--- src/rtl/keypad_entry_controller.sv ---
// Keypad PIN entry front end: buffers digits, streams them to an authorization
// system one per cycle, waits for its verdict and locks out after repeated denials.
module keypad_entry_controller #(
  parameter int PIN_LEN        = 4,
  parameter int RESP_TIMEOUT   = 16,
  parameter int MAX_FAILS      = 3,
  parameter int LOCKOUT_CYCLES = 1000
) (
  input  logic                               clk,
  input  logic                               reset,
  input  logic                               key_valid,
  input  logic [3:0]                         key_value,
  input  logic                               key_clear,
  input  logic                               key_enter,
  input  logic                               auth_status,
  output logic [3:0]                         code,
  output logic                               validate,
  output logic                               busy,
  output logic                               granted,
  output logic                               denied,
  output logic                               entry_error,
  output logic                               locked,
  output logic [$clog2(MAX_FAILS+1)-1:0]     fail_count,
  output logic [$clog2(PIN_LEN+1)-1:0]       digit_count
);

  localparam int FC_W   = $clog2(MAX_FAILS + 1);
  localparam int DC_W   = $clog2(PIN_LEN + 1);
  localparam int T_MAX1 = (PIN_LEN > RESP_TIMEOUT) ? PIN_LEN : RESP_TIMEOUT;
  localparam int T_MAX  = (T_MAX1 > LOCKOUT_CYCLES) ? T_MAX1 : LOCKOUT_CYCLES;
  localparam int TMR_W  = $clog2(T_MAX + 1);

  localparam logic [DC_W-1:0]  DC_FULL   = DC_W'(PIN_LEN);
  localparam logic [FC_W-1:0]  FC_LOCK   = FC_W'(MAX_FAILS - 1);
  localparam logic [TMR_W-1:0] SEND_LAST = TMR_W'(PIN_LEN - 1);
  localparam logic [TMR_W-1:0] WAIT_LAST = TMR_W'(RESP_TIMEOUT - 1);
  localparam logic [TMR_W-1:0] LOCK_LAST = TMR_W'(LOCKOUT_CYCLES - 1);

  typedef enum logic [1:0] {IDLE, SEND, WAIT, LOCK} state_t;

  state_t           state;
  logic [3:0]       buffer [PIN_LEN];
  logic [TMR_W-1:0] timer;

  // One timer serves SEND, WAIT and LOCK; it always restarts from 0 on entry.
  // NOTE: state lives in a clocked block, so every assignment here is non-blocking;
  // blocking assignments would let later statements see half-updated state.
  always_ff @(posedge clk) begin
    granted     <= 1'b0;
    denied      <= 1'b0;
    entry_error <= 1'b0;
    if (reset) begin
      state       <= IDLE;
      timer       <= '0;
      code        <= '0;
      validate    <= 1'b0;
      busy        <= 1'b0;
      locked      <= 1'b0;
      fail_count  <= '0;
      digit_count <= '0;
      // NOTE: the digit buffer is deliberately cleared on reset so a stale PIN
      // can never be streamed out; it is only PIN_LEN nibbles wide.
      for (int i = 0; i < PIN_LEN; i++) buffer[i] <= '0;
    end else begin
      case (state)
        IDLE: begin
          if (key_clear) begin
            digit_count <= '0;
            for (int i = 0; i < PIN_LEN; i++) buffer[i] <= '0;
          end else if (key_enter) begin
            if (digit_count == DC_FULL) begin
              // Digits leave through buffer[0]; shifting empties the buffer by itself.
              state    <= SEND;
              timer    <= '0;
              validate <= 1'b1;
              busy     <= 1'b1;
              code     <= buffer[0];
              for (int i = 0; i < PIN_LEN - 1; i++) buffer[i] <= buffer[i+1];
              buffer[PIN_LEN-1] <= '0;
            end else begin
              entry_error <= 1'b1;
              digit_count <= '0;
              for (int i = 0; i < PIN_LEN; i++) buffer[i] <= '0;
            end
          end else if (key_valid && digit_count != DC_FULL) begin
            for (int i = 0; i < PIN_LEN; i++)
              if (digit_count == DC_W'(i)) buffer[i] <= key_value;
            digit_count <= digit_count + 1'b1;
          end
        end

        SEND: begin
          if (timer == SEND_LAST) begin
            state       <= WAIT;
            timer       <= '0;
            validate    <= 1'b0;
            code        <= '0;
            digit_count <= '0;
          end else begin
            timer <= timer + 1'b1;
            code  <= buffer[0];
            for (int i = 0; i < PIN_LEN - 1; i++) buffer[i] <= buffer[i+1];
            buffer[PIN_LEN-1] <= '0;
          end
        end

        WAIT: begin
          if (auth_status) begin
            state      <= IDLE;
            granted    <= 1'b1;
            busy       <= 1'b0;
            fail_count <= '0;
          end else if (timer == WAIT_LAST) begin
            denied     <= 1'b1;
            fail_count <= fail_count + 1'b1;
            timer      <= '0;
            if (fail_count == FC_LOCK) begin
              state  <= LOCK;
              locked <= 1'b1;
            end else begin
              state <= IDLE;
              busy  <= 1'b0;
            end
          end else begin
            timer <= timer + 1'b1;
          end
        end

        LOCK: begin
          if (timer == LOCK_LAST) begin
            state      <= IDLE;
            locked     <= 1'b0;
            busy       <= 1'b0;
            fail_count <= '0;
          end else begin
            timer <= timer + 1'b1;
          end
        end

        default: state <= IDLE;
      endcase
    end
  end

endmodule

--- config.mk ---
export PLATFORM = asap7
export DESIGN_NAME = keypad_entry_controller
export DESIGN_NICKNAME = d
export VERILOG_FILES = /design/src/rtl/keypad_entry_controller.sv
export SDC_FILE = /design/constraint.sdc
export NUM_CORES = 1
export LEC_CHECK = 0
export ABC_AREA = 1
export BUFFER_PORTS_ARGS = -buffer_cell BUFx2_ASAP7_75t_R
export CELL_PAD_IN_SITES_DETAIL_PLACEMENT = 0
export CELL_PAD_IN_SITES_GLOBAL_PLACEMENT = 1
export CORE_MARGIN = 2.5
export CORE_UTILIZATION = 40
export CORNER = TC
export CTS_BUF_LIST = BUFx4_ASAP7_75t_R BUFx8_ASAP7_75t_R
export DETAILED_ROUTE_END_ITERATION = 8
export PLACE_DENSITY = 0.8
export SYNTH_ARGS = -nofsm -noshare
export SYNTH_HDL_FRONTEND = slang
export SYNTH_SLANG_ARGS = --single-unit
--- constraint.sdc ---
# times in ps, capacitances in fF
create_clock -name clk -period 367 [get_ports clk]
set_input_delay 55.05 -clock clk [delete_from_list [all_inputs] [get_ports clk]]
set_output_delay 55.05 -clock clk [all_outputs]
set_load 2 [all_outputs]
==> results of run 1 <==
where the power goes:
part           internal [uW]  switching [uW]  leakage, uW  total [uW]
Sequential               184            19.7      0.00954         204
Clock                   35.0            45.3     0.000887        80.3
Combinational            113             180       0.0295         294
metrics by stage:
step	util	cells	power [uW]	cell area (um2)
after global routing	0.455	465	605	46.7
after floorplan	-	362	476	42.7
after CTS	0.455	465	584	46.7
after global placement	0.448	457	506	45.9
final	0.455	465	578	46.7
after detailed placement	0.448	457	507	45.9
how the worst max path moves through the flow:
| stage | start | end | slack, ps | depth (start not counted) |
|---|---|---|---|---|
| CTS | timer[4] | timer[7] | 40 | 8 |
| floorplan | timer[8] | timer[6] | 60 | 8 |
| global route | timer[4] | timer[7] | 25 | 8 |
| detailed placement | timer[8] | timer[7] | 36 | 8 |
| global placement | timer[4] | timer[7] | 39 | 8 |
| finish | timer[4] | timer[6] | 40 | 8 |
worst max-delay path, delay by kind of cell, from the launching register on:
| family | cells | cell delay [ps] |
|---|---|---|
| AND/OR/NAND/NOR | 4 | 100 |
| AO/OA/AOI/OAI | 3 | 117 |
| buffers and inverters | 1 | 24 |
| flip-flops | 1 | 73 |
layer usage:
layer / up-vias / routed length [um]
M1: 1191 / -
M2: 1419 / 338
M3: 66 / 328
M4: 16 / 34
M5: 2 / 18
M6: 0 / 1
M7: - / 0
cells in the mapped netlist (2+ instances only):
| cell type | n |
|---|---|
| NOR2x1 | 38 |
| INVx3 | 2 |
| AO21x1 | 8 |
| AND4x1 | 2 |
| NAND2x2 | 9 |
| NAND3x1 | 6 |
| OR4x2 | 3 |
| INVx1 | 62 |
| OR3x1 | 5 |
| AOI21x1 | 34 |
| INVx4 | 2 |
| OR2x2 | 4 |
| BUFx6f | 4 |
| AOI22x1 | 4 |
| INVx2 | 6 |
| NAND2x1 | 37 |
| NOR2x2 | 7 |
| AND2x2 | 24 |
| NOR3x1 | 7 |
| OA21x2 | 10 |
| OAI21x1 | 27 |
| DFFHQNx1 | 43 |
| AND3x1 | 6 |
flip-flops by register name, summed over array words and instances, names as in the netlist:
register	flops
buffer	16
timer	10
code	4
digit_count	3
fail_count	2
state	2
busy	1
denied	1
entry_error	1
granted	1
locked	1
validate	1
cells by family after synthesis:
logic type	Yosys count
xor gates and xnor gates	2
AOI/OAI and AO/OA	84
and+or+nand+nor	154
buffers and inverters	79
DFF	43
area by class of cell:
class,instances,area share
repair buffers,28,0.0450
clock buffers,7,0.0153
inverters,72,0.0725
multi-input cells,240,0.551
clock inverters,1,0.00125
flip-flops and latches,43,0.269
well taps,74,0.0462
==> run metrics, run 1 <==
Seq/Total Area, Yosys=0.294; Worst slew margin=0.713; Reg clk slew, reported paths=25 ps; pin count of the biggest net entering global routing=17; n_diodes=0; WL final=between 700 and 800 um; H-tree levels=2; Num Clock Sinks=43; GRT Residual Overflow=0; origin of the worst min-delay path=key_value[2]; CP Capture Type=flop; Initial Util=0.417; full die area=approximately 240 um2; DRC Markers=0; share of cells above drive strength 1=0.279; Initial DRC Count=26; syn_nets=~370; Cell Pwr Density=about 12000 nW/um2; commonest non-fill, non-tap cell in the layout=INVx1; average size of a mapped cell=between 0.1 and 0.15 um2; drt first pass iters=4; DIE WIDTH=15.3 um; # IOs=25; Setup Viol. Count Final=0; Multi-input gate area=around 26 um2; core outline area=about 100 um2; first-pass GRT wire length=~1200 um; CTS Buf Count=5; Post-DP HPWL=about 600 um; fin crit period=roughly 330 ps; later-pin clock latency in the skew report=approximately 58 ps; Routed Antenna Nets=0; Die Y=approximately 15 um; FF-to-FF Start=timer[4]; crit-path max FO=8; VDD IR max=about 4500 uV; vias in the first global route=2647; sequential cell area=around 13 um2; FMAX=approximately 3100 MHz; Yosys top cell by area=DFFHQNx1; leakage=approximately 0.04 uW; R2R depth=8; Synth area leaders=DFFHQNx1, AOI21x1, NOR2x1; worst-path cell chain=NAND2x1 -> NOR3x2 -> AOI21x1 -> INVx4 -> AND2x4 -> AOI21x1 -> OAI21x1 -> NOR2x2; dpl ws=roughly 36 ps; nets=400; most frequent cells in the layout=INVx1, DFFHQNx1, NOR2x1, NAND2x1, AOI21x1; hold buffer count at cts=0; clk buf depth=2; Main synth FF type=DFFHQNx1; Worst EP arrival=about 380 ps; CTS resizes=0; post-synthesis simple-gate area fraction=0.370; total global-route track usage=0.0398; post-CTS setup buffer count=0; CTS tree=done; CP max stage cell=DFFHQNx1; Hold Crit Depth=3; Synth Warn #=1; startpoint types=flop; Via density=5.79; setup ws final=roughly 40 ps; largest family of logic cells by synthesized area=simple AND/OR/NAND/NOR gates; Worst Max-Slew Pin Slew=between 90 and 100 ps; RSZ-0062 raised after global routing=no; CP dominant cell by count=AOI21x1; grt M2 use=0.0944; end of the worst hold path=buffer[0][2]; Req. time, crit path=around 420 ps; post-synth cell types=35; post-synthesis compound-gate area fraction=0.225; synthesized-area fraction occupied by adder cells=0; status=finished clean; Synth Cell Area=around 43 um2; XOR/XNOR Fraction of Synth Area=0.00751; RePlAce Congestion=0.534; Worst Hold Class=in2reg; wire length per cell=between 1.5 and 2 um; Layout fillers=between 500 and 600; Core Rows=37; Final Cycle Share=0.891; M4 usage=0.0148; reg-to-reg endpoint=timer[6]; fin. max-slew vios=0; Yosys reg bits=43; Max Cap Viol=0; Vias=~2.7k; Yosys top cell area share=0.294; ys async rst share=0; root buffer cell=BUFx4; final setup TNS=0 ps; Fin. Hold Viols=0; worst hold slack=approximately 17 ps; port buffer count=24; Crit Path Class=reg2reg; Clock Skew=between 3 and 4 ps; GR peak layer=M2; R2R setup slack=between 40 and 50 ps; Synth-to-Final Area Change=9.28%; Worst path max stage delay=just over 70 ps; grt M3 use=0.0733; Post-Syn Instances=about 360
Note: power is estimated with default switching activity, not from simulation.
==> run 2, diff against run 1 <==
--- a/config.mk
+++ b/config.mk
@@ -9,6 +9,7 @@
 export BUFFER_PORTS_ARGS = -buffer_cell BUFx2_ASAP7_75t_R
 export CELL_PAD_IN_SITES_DETAIL_PLACEMENT = 0
 export CELL_PAD_IN_SITES_GLOBAL_PLACEMENT = 1
+export CORE_ASPECT_RATIO = 0.9
 export CORE_MARGIN = 2.5
 export CORE_UTILIZATION = 40
 export CORNER = TC
==> run 2 against run 1 <==
  * Hold slack better by 0.89 ps
  * Critical path type unchanged
  * Highest routed layer is now M5
  * Largest cell class unchanged
  * Clock-buffer cell count down 1
  * Total power down 1.4%
  * Sequential power about the same
==> run metrics, run 2 (synthesis gave the netlist of run 1 again) <==
GRT Residual Overflow=0; H-tree levels=2; CTS resizes=0; Layout fillers=533; Cell Pwr Density=roughly 12000 nW/um2; wire length per cell=about 1.6 um; total global-route track usage=0.0390; logic gate share of total power=0.515; hold buffer count at cts=0; Worst Max-Slew Pin Slew=around 95 ps; Top reg by flops=buffer; # IOs=25; Max Cap Viol=0; Fin. Hold Viols=0; M4 WL=roughly 60 um; Die Y=between 10 and 15 um; full die area=235 um2; NetSw=approximately 240 uW; Worst slew margin=0.703; Crit Path Class=reg2reg; share of cells above drive strength 1=0.273; RePlAce Congestion=around 0.55; status=finished clean; grt M3 use=0.0643; crit-path max FO=8; root buffer cell=BUFx4; Req. time, crit path=412 ps; Core Rows=35; CTS tree=done; CTS Buf Count=5; RSZ-0062 raised after global routing=no; DRC Markers=0; commonest non-fill, non-tap cell in the layout=INVx1; Pint=327 uW; worst hold slack=18.3 ps; Non-Filler Instances=about 460; fin crit period=between 300 and 400 ps; clock power share=0.126; FMAX=roughly 3000 MHz; post-CTS setup buffer count=0; nets=between 300 and 400; sequential cell area=approximately 13 um2; Reg clk slew, reported paths=approximately 24 ps; Routed Antenna Nets=0; n_diodes=0; Final Cycle Share=0.908; WL final=slightly above 700 um; Num Clock Sinks=43; Synth-to-Final Area Change=8.43%; Seq pwr share=0.359; core outline area=~100 um2; drt first pass iters=3; M3 Wirelength=between 300 and 400 um; DRT M2 WL=343 um; Clock Skew=around 3.7 ps; port buffer count=24; fin. max-slew vios=0; CP Capture Type=flop; Sw Ratio=0.425; Post-DP HPWL=~600 um; placed cell areas=between 40 and 50 um2; M4 usage=0.0159; pin count of the biggest net entering global routing=17; Worst EP arrival=roughly 380 ps; clk buf depth=2; VDD IR max=~5600 uV; Initial Util=0.416; Initial DRC Count=between 40 and 50; Finished Cell Area=between 40 and 50 um2; first-pass GRT wire length=about 1200 um; GR peak layer=M2; Setup Viol. Count Final=0; Multi-input gate area=about 26 um2; Vias=roughly 2.7k; startpoint types=flop; Largest register FFs=16; later-pin clock latency in the skew report=57 ps; DIE WIDTH=15.9 um; most frequent cells in the layout=INVx1, DFFHQNx1, NOR2x1, NAND2x1, AOI21x1; vias in the first global route=2526; Largest regs=buffer x16, timer x10, code x4; leakage=0.0395 uW; grt M2 use=0.101; Final Util=0.452; Worst Hold Class=in2reg; Cells after DPL=approximately 450; Via density=5.99; final setup TNS=0 ps
==> run 2: metrics by stage <==
step                      worst slack, ps  power [uW]
after floorplan                      59.9         476
after global placement               38.4         505
after detailed placement             35.3         506
after CTS                            36.8         574
after global routing                 21.6         595
final                                33.8         570
==> run 2: worst max-delay path: stages (launching register included) <==
cell,delay (ps)
DFFHQNx1,78
NAND2x2,31
NOR3x2,26
AOI21x1,44
INVx4,24
AND2x4,26
AOI21x1,43
OAI21x1,30
NOR2x2,13
==> run 2: layer usage <==
metal	share of wire	vias up
M7	0	-
M6	0	0
M5	0.022	0
M4	0.083	18
M3	0.42	95
M2	0.47	1442
M1	-	1187
==> run 2: layout make-up <==
cell class,count,area share
multi-input combinational,240,0.556
sequential,43,0.271
inverter,72,0.0730
tap,70,0.0441
timing repair buffer,27,0.0434
clock buffer,6,0.0132
==> run 2: worst paths after layout <==
check | start | end | slack [ps] | cells after the start
setup / recovery | timer[8] | timer[6] | 34 | 8
hold reg to reg | timer[2] | timer[2] | 58 | 1
setup reg to reg | timer[8] | timer[6] | 34 | 8
hold / removal | key_value[2] | buffer[0][2] | 18 | 3
==> run 2: power groups by stage <==
stage	Clock [uW]	Sequential [uW]	Combinational [uW]
2_1_floorplan	0	205	271
3_3_place_gp	0	211	294
3_5_place_dp	0	211	295
4_1_cts	73.6	205	296
5_1_grt	77.3	206	312
6_report	72.0	204	293
==> run 3, diff against run 2 <==
--- a/config.mk
+++ b/config.mk
@@ -15,7 +15,8 @@
 export CORNER = TC
 export CTS_BUF_LIST = BUFx4_ASAP7_75t_R BUFx8_ASAP7_75t_R
 export DETAILED_ROUTE_END_ITERATION = 8
-export PLACE_DENSITY = 0.8
+export PLACE_DENSITY = 0.81
+export RECOVER_POWER = 50
 export SYNTH_ARGS = -nofsm -noshare
 export SYNTH_HDL_FRONTEND = slang
 export SYNTH_SLANG_ARGS = --single-unit
==> run 3 against run 2 <==
  * Non-clock buffer count did not move
  * Hold slack got worse by 1.2 ps
  * Critical endpoint unchanged
  * Die area did not move
  * Flip-flop and latch count did not move
  * Clock-buffer cell count did not move
  * Fmax rose by 0.29%
  * Highest routed layer unchanged
  * Combinational power barely moved
  * Setup slack improved by 0.98 ps
==> run metrics, run 3 (synthesis gave the netlist of run 1 again) <==
status=finished clean; Final Util=0.452; later-pin clock latency in the skew report=around 57 ps; RePlAce Congestion=0.541; DIE WIDTH=~16 um; Synth-to-Final Area Change=8.53%; pin count of the biggest net entering global routing=17; H-tree levels=2; Via density=a little under 6; crit-path max FO=8; leakage=roughly 0.039 uW; Worst slew margin=0.709; total power=about 570 uW; Layout fillers=544; final setup TNS=0 ps; Die Y=roughly 15 um; hold buffer count at cts=0; Setup Viol. Count Final=0; Multi-input gate area=25.7 um2; CTS resizes=0; Req. time, crit path=413 ps; most frequent cells in the layout=INVx1, DFFHQNx1, NOR2x1, NAND2x1, AOI21x1; R2R depth=8; Initial DRC Count=27; startpoint types=flop; fin. max-slew vios=0; clock power share=0.136; first-pass GRT wire length=1200 um; Crit Path Class=reg2reg; Final Cycle Share=0.905; full die area=approximately 240 um2; sequential cell area=around 13 um2; Initial Util=0.416; end of the worst hold path=buffer[0][2]; WL final=approximately 700 um; reg-to-reg endpoint=timer[6]; dpl ws=34.8 ps; VDD IR max=about 5700 uV; CP Capture Type=flop; clk buf depth=2; FMAX=3010 MHz; Vias=approximately 2.7k; Sw Ratio=0.427; NetSw=around 250 uW; Top reg by flops=buffer; Worst EP arrival=about 380 ps; Largest regs=buffer x16, timer x10, code x4; root buffer cell=BUFx4; logic gate share of total power=0.510; Worst Max-Slew Pin Slew=roughly 93 ps; setup ws final=34.8 ps; Post-DP HPWL=between 600 and 700 um; Worst Hold Class=in2reg; fin crit period=between 300 and 400 ps; Clock Skew=roughly 3.9 ps; vias in the first global route=roughly 2.5k; Cell Pwr Density=~12000 nW/um2; Reg clk slew, reported paths=between 20 and 30 ps; share of cells above drive strength 1=0.269; total global-route track usage=0.0388; wire length per cell=~1.6 um; Routed Antenna Nets=0; Pint=around 330 uW; Hold Crit Depth=3; port buffer count=24; Num Clock Sinks=between 40 and 50; n_diodes=0; Core Rows=35; R2R setup slack=roughly 35 ps; CTS tree=done; nets=about 400; origin of the worst min-delay path=key_value[2]; CTS Buf Count=5; FF-to-FF Start=timer[8]; drt first pass iters=2; commonest non-fill, non-tap cell in the layout=INVx1; Fin. Hold Viols=0; RSZ-0062 raised after global routing=no; Seq pwr share=0.353; core outline area=about 100 um2; # IOs=25; GRT Residual Overflow=0; DRC Markers=0; Largest register FFs=16; post-CTS setup buffer count=0; Max Cap Viol=0
run 3: metrics by stage:
step	cells	instance area [um2]	hold WS, ps
after floorplan	362	42.7	54.4
after global placement	452	45.7	56.7
after detailed placement	452	45.7	58.8
after CTS	460	46.5	16.5
after global routing	460	46.4	14.8
final	460	46.4	17.2
run 3: layer usage:
metal	vias to the layer above	GRT usage	routed length, um
M3	78	0.0673	308
M7	-	0	0
M1	1189	-	-
M4	13	0.0130	51
M6	0	0	0
M5	0	0.0107	19
M2	1449	0.0982	335
run 3: area by class of cell:
class / count / area share
Tap cell: 70 / 0.0440
Clock inverter: 2 / 0.00314
Sequential cell: 43 / 0.270
Timing Repair Buffer: 27 / 0.0431
Clock buffer: 6 / 0.0132
Inverter: 72 / 0.0723
Multi-Input combinational cell: 240 / 0.554
run 3: worst max-delay path, stage by stage (launching register included):
cell	delay (ps)
DFFHQNx1	79
NAND2x2	31
NOR3x2	26
AOI21x1	44
INVx4	25
AND2x4	26
AOI21x1	43
OAI21x1	30
NOR2x2	12
run 3: worst max path at each step:
stage	slack (ps)	depth (start not counted)	endpoint	startpoint
final	35	8	timer[6]	timer[8]
after global routing	23	8	timer[7]	timer[8]
after CTS	36	8	timer[7]	timer[8]
after detailed placement	35	8	timer[6]	timer[8]
after global placement	37	8	timer[6]	timer[8]
after floorplan	60	8	timer[6]	timer[8]
run 3: power by group through the flow:
stage	combinational [uW]	sequential [uW]	clock (uW)
final	293	203	78.1
after global placement	294	211	0
after floorplan	271	205	0
after global routing	310	205	84.0
after CTS	297	204	79.6
after detailed placement	296	211	0
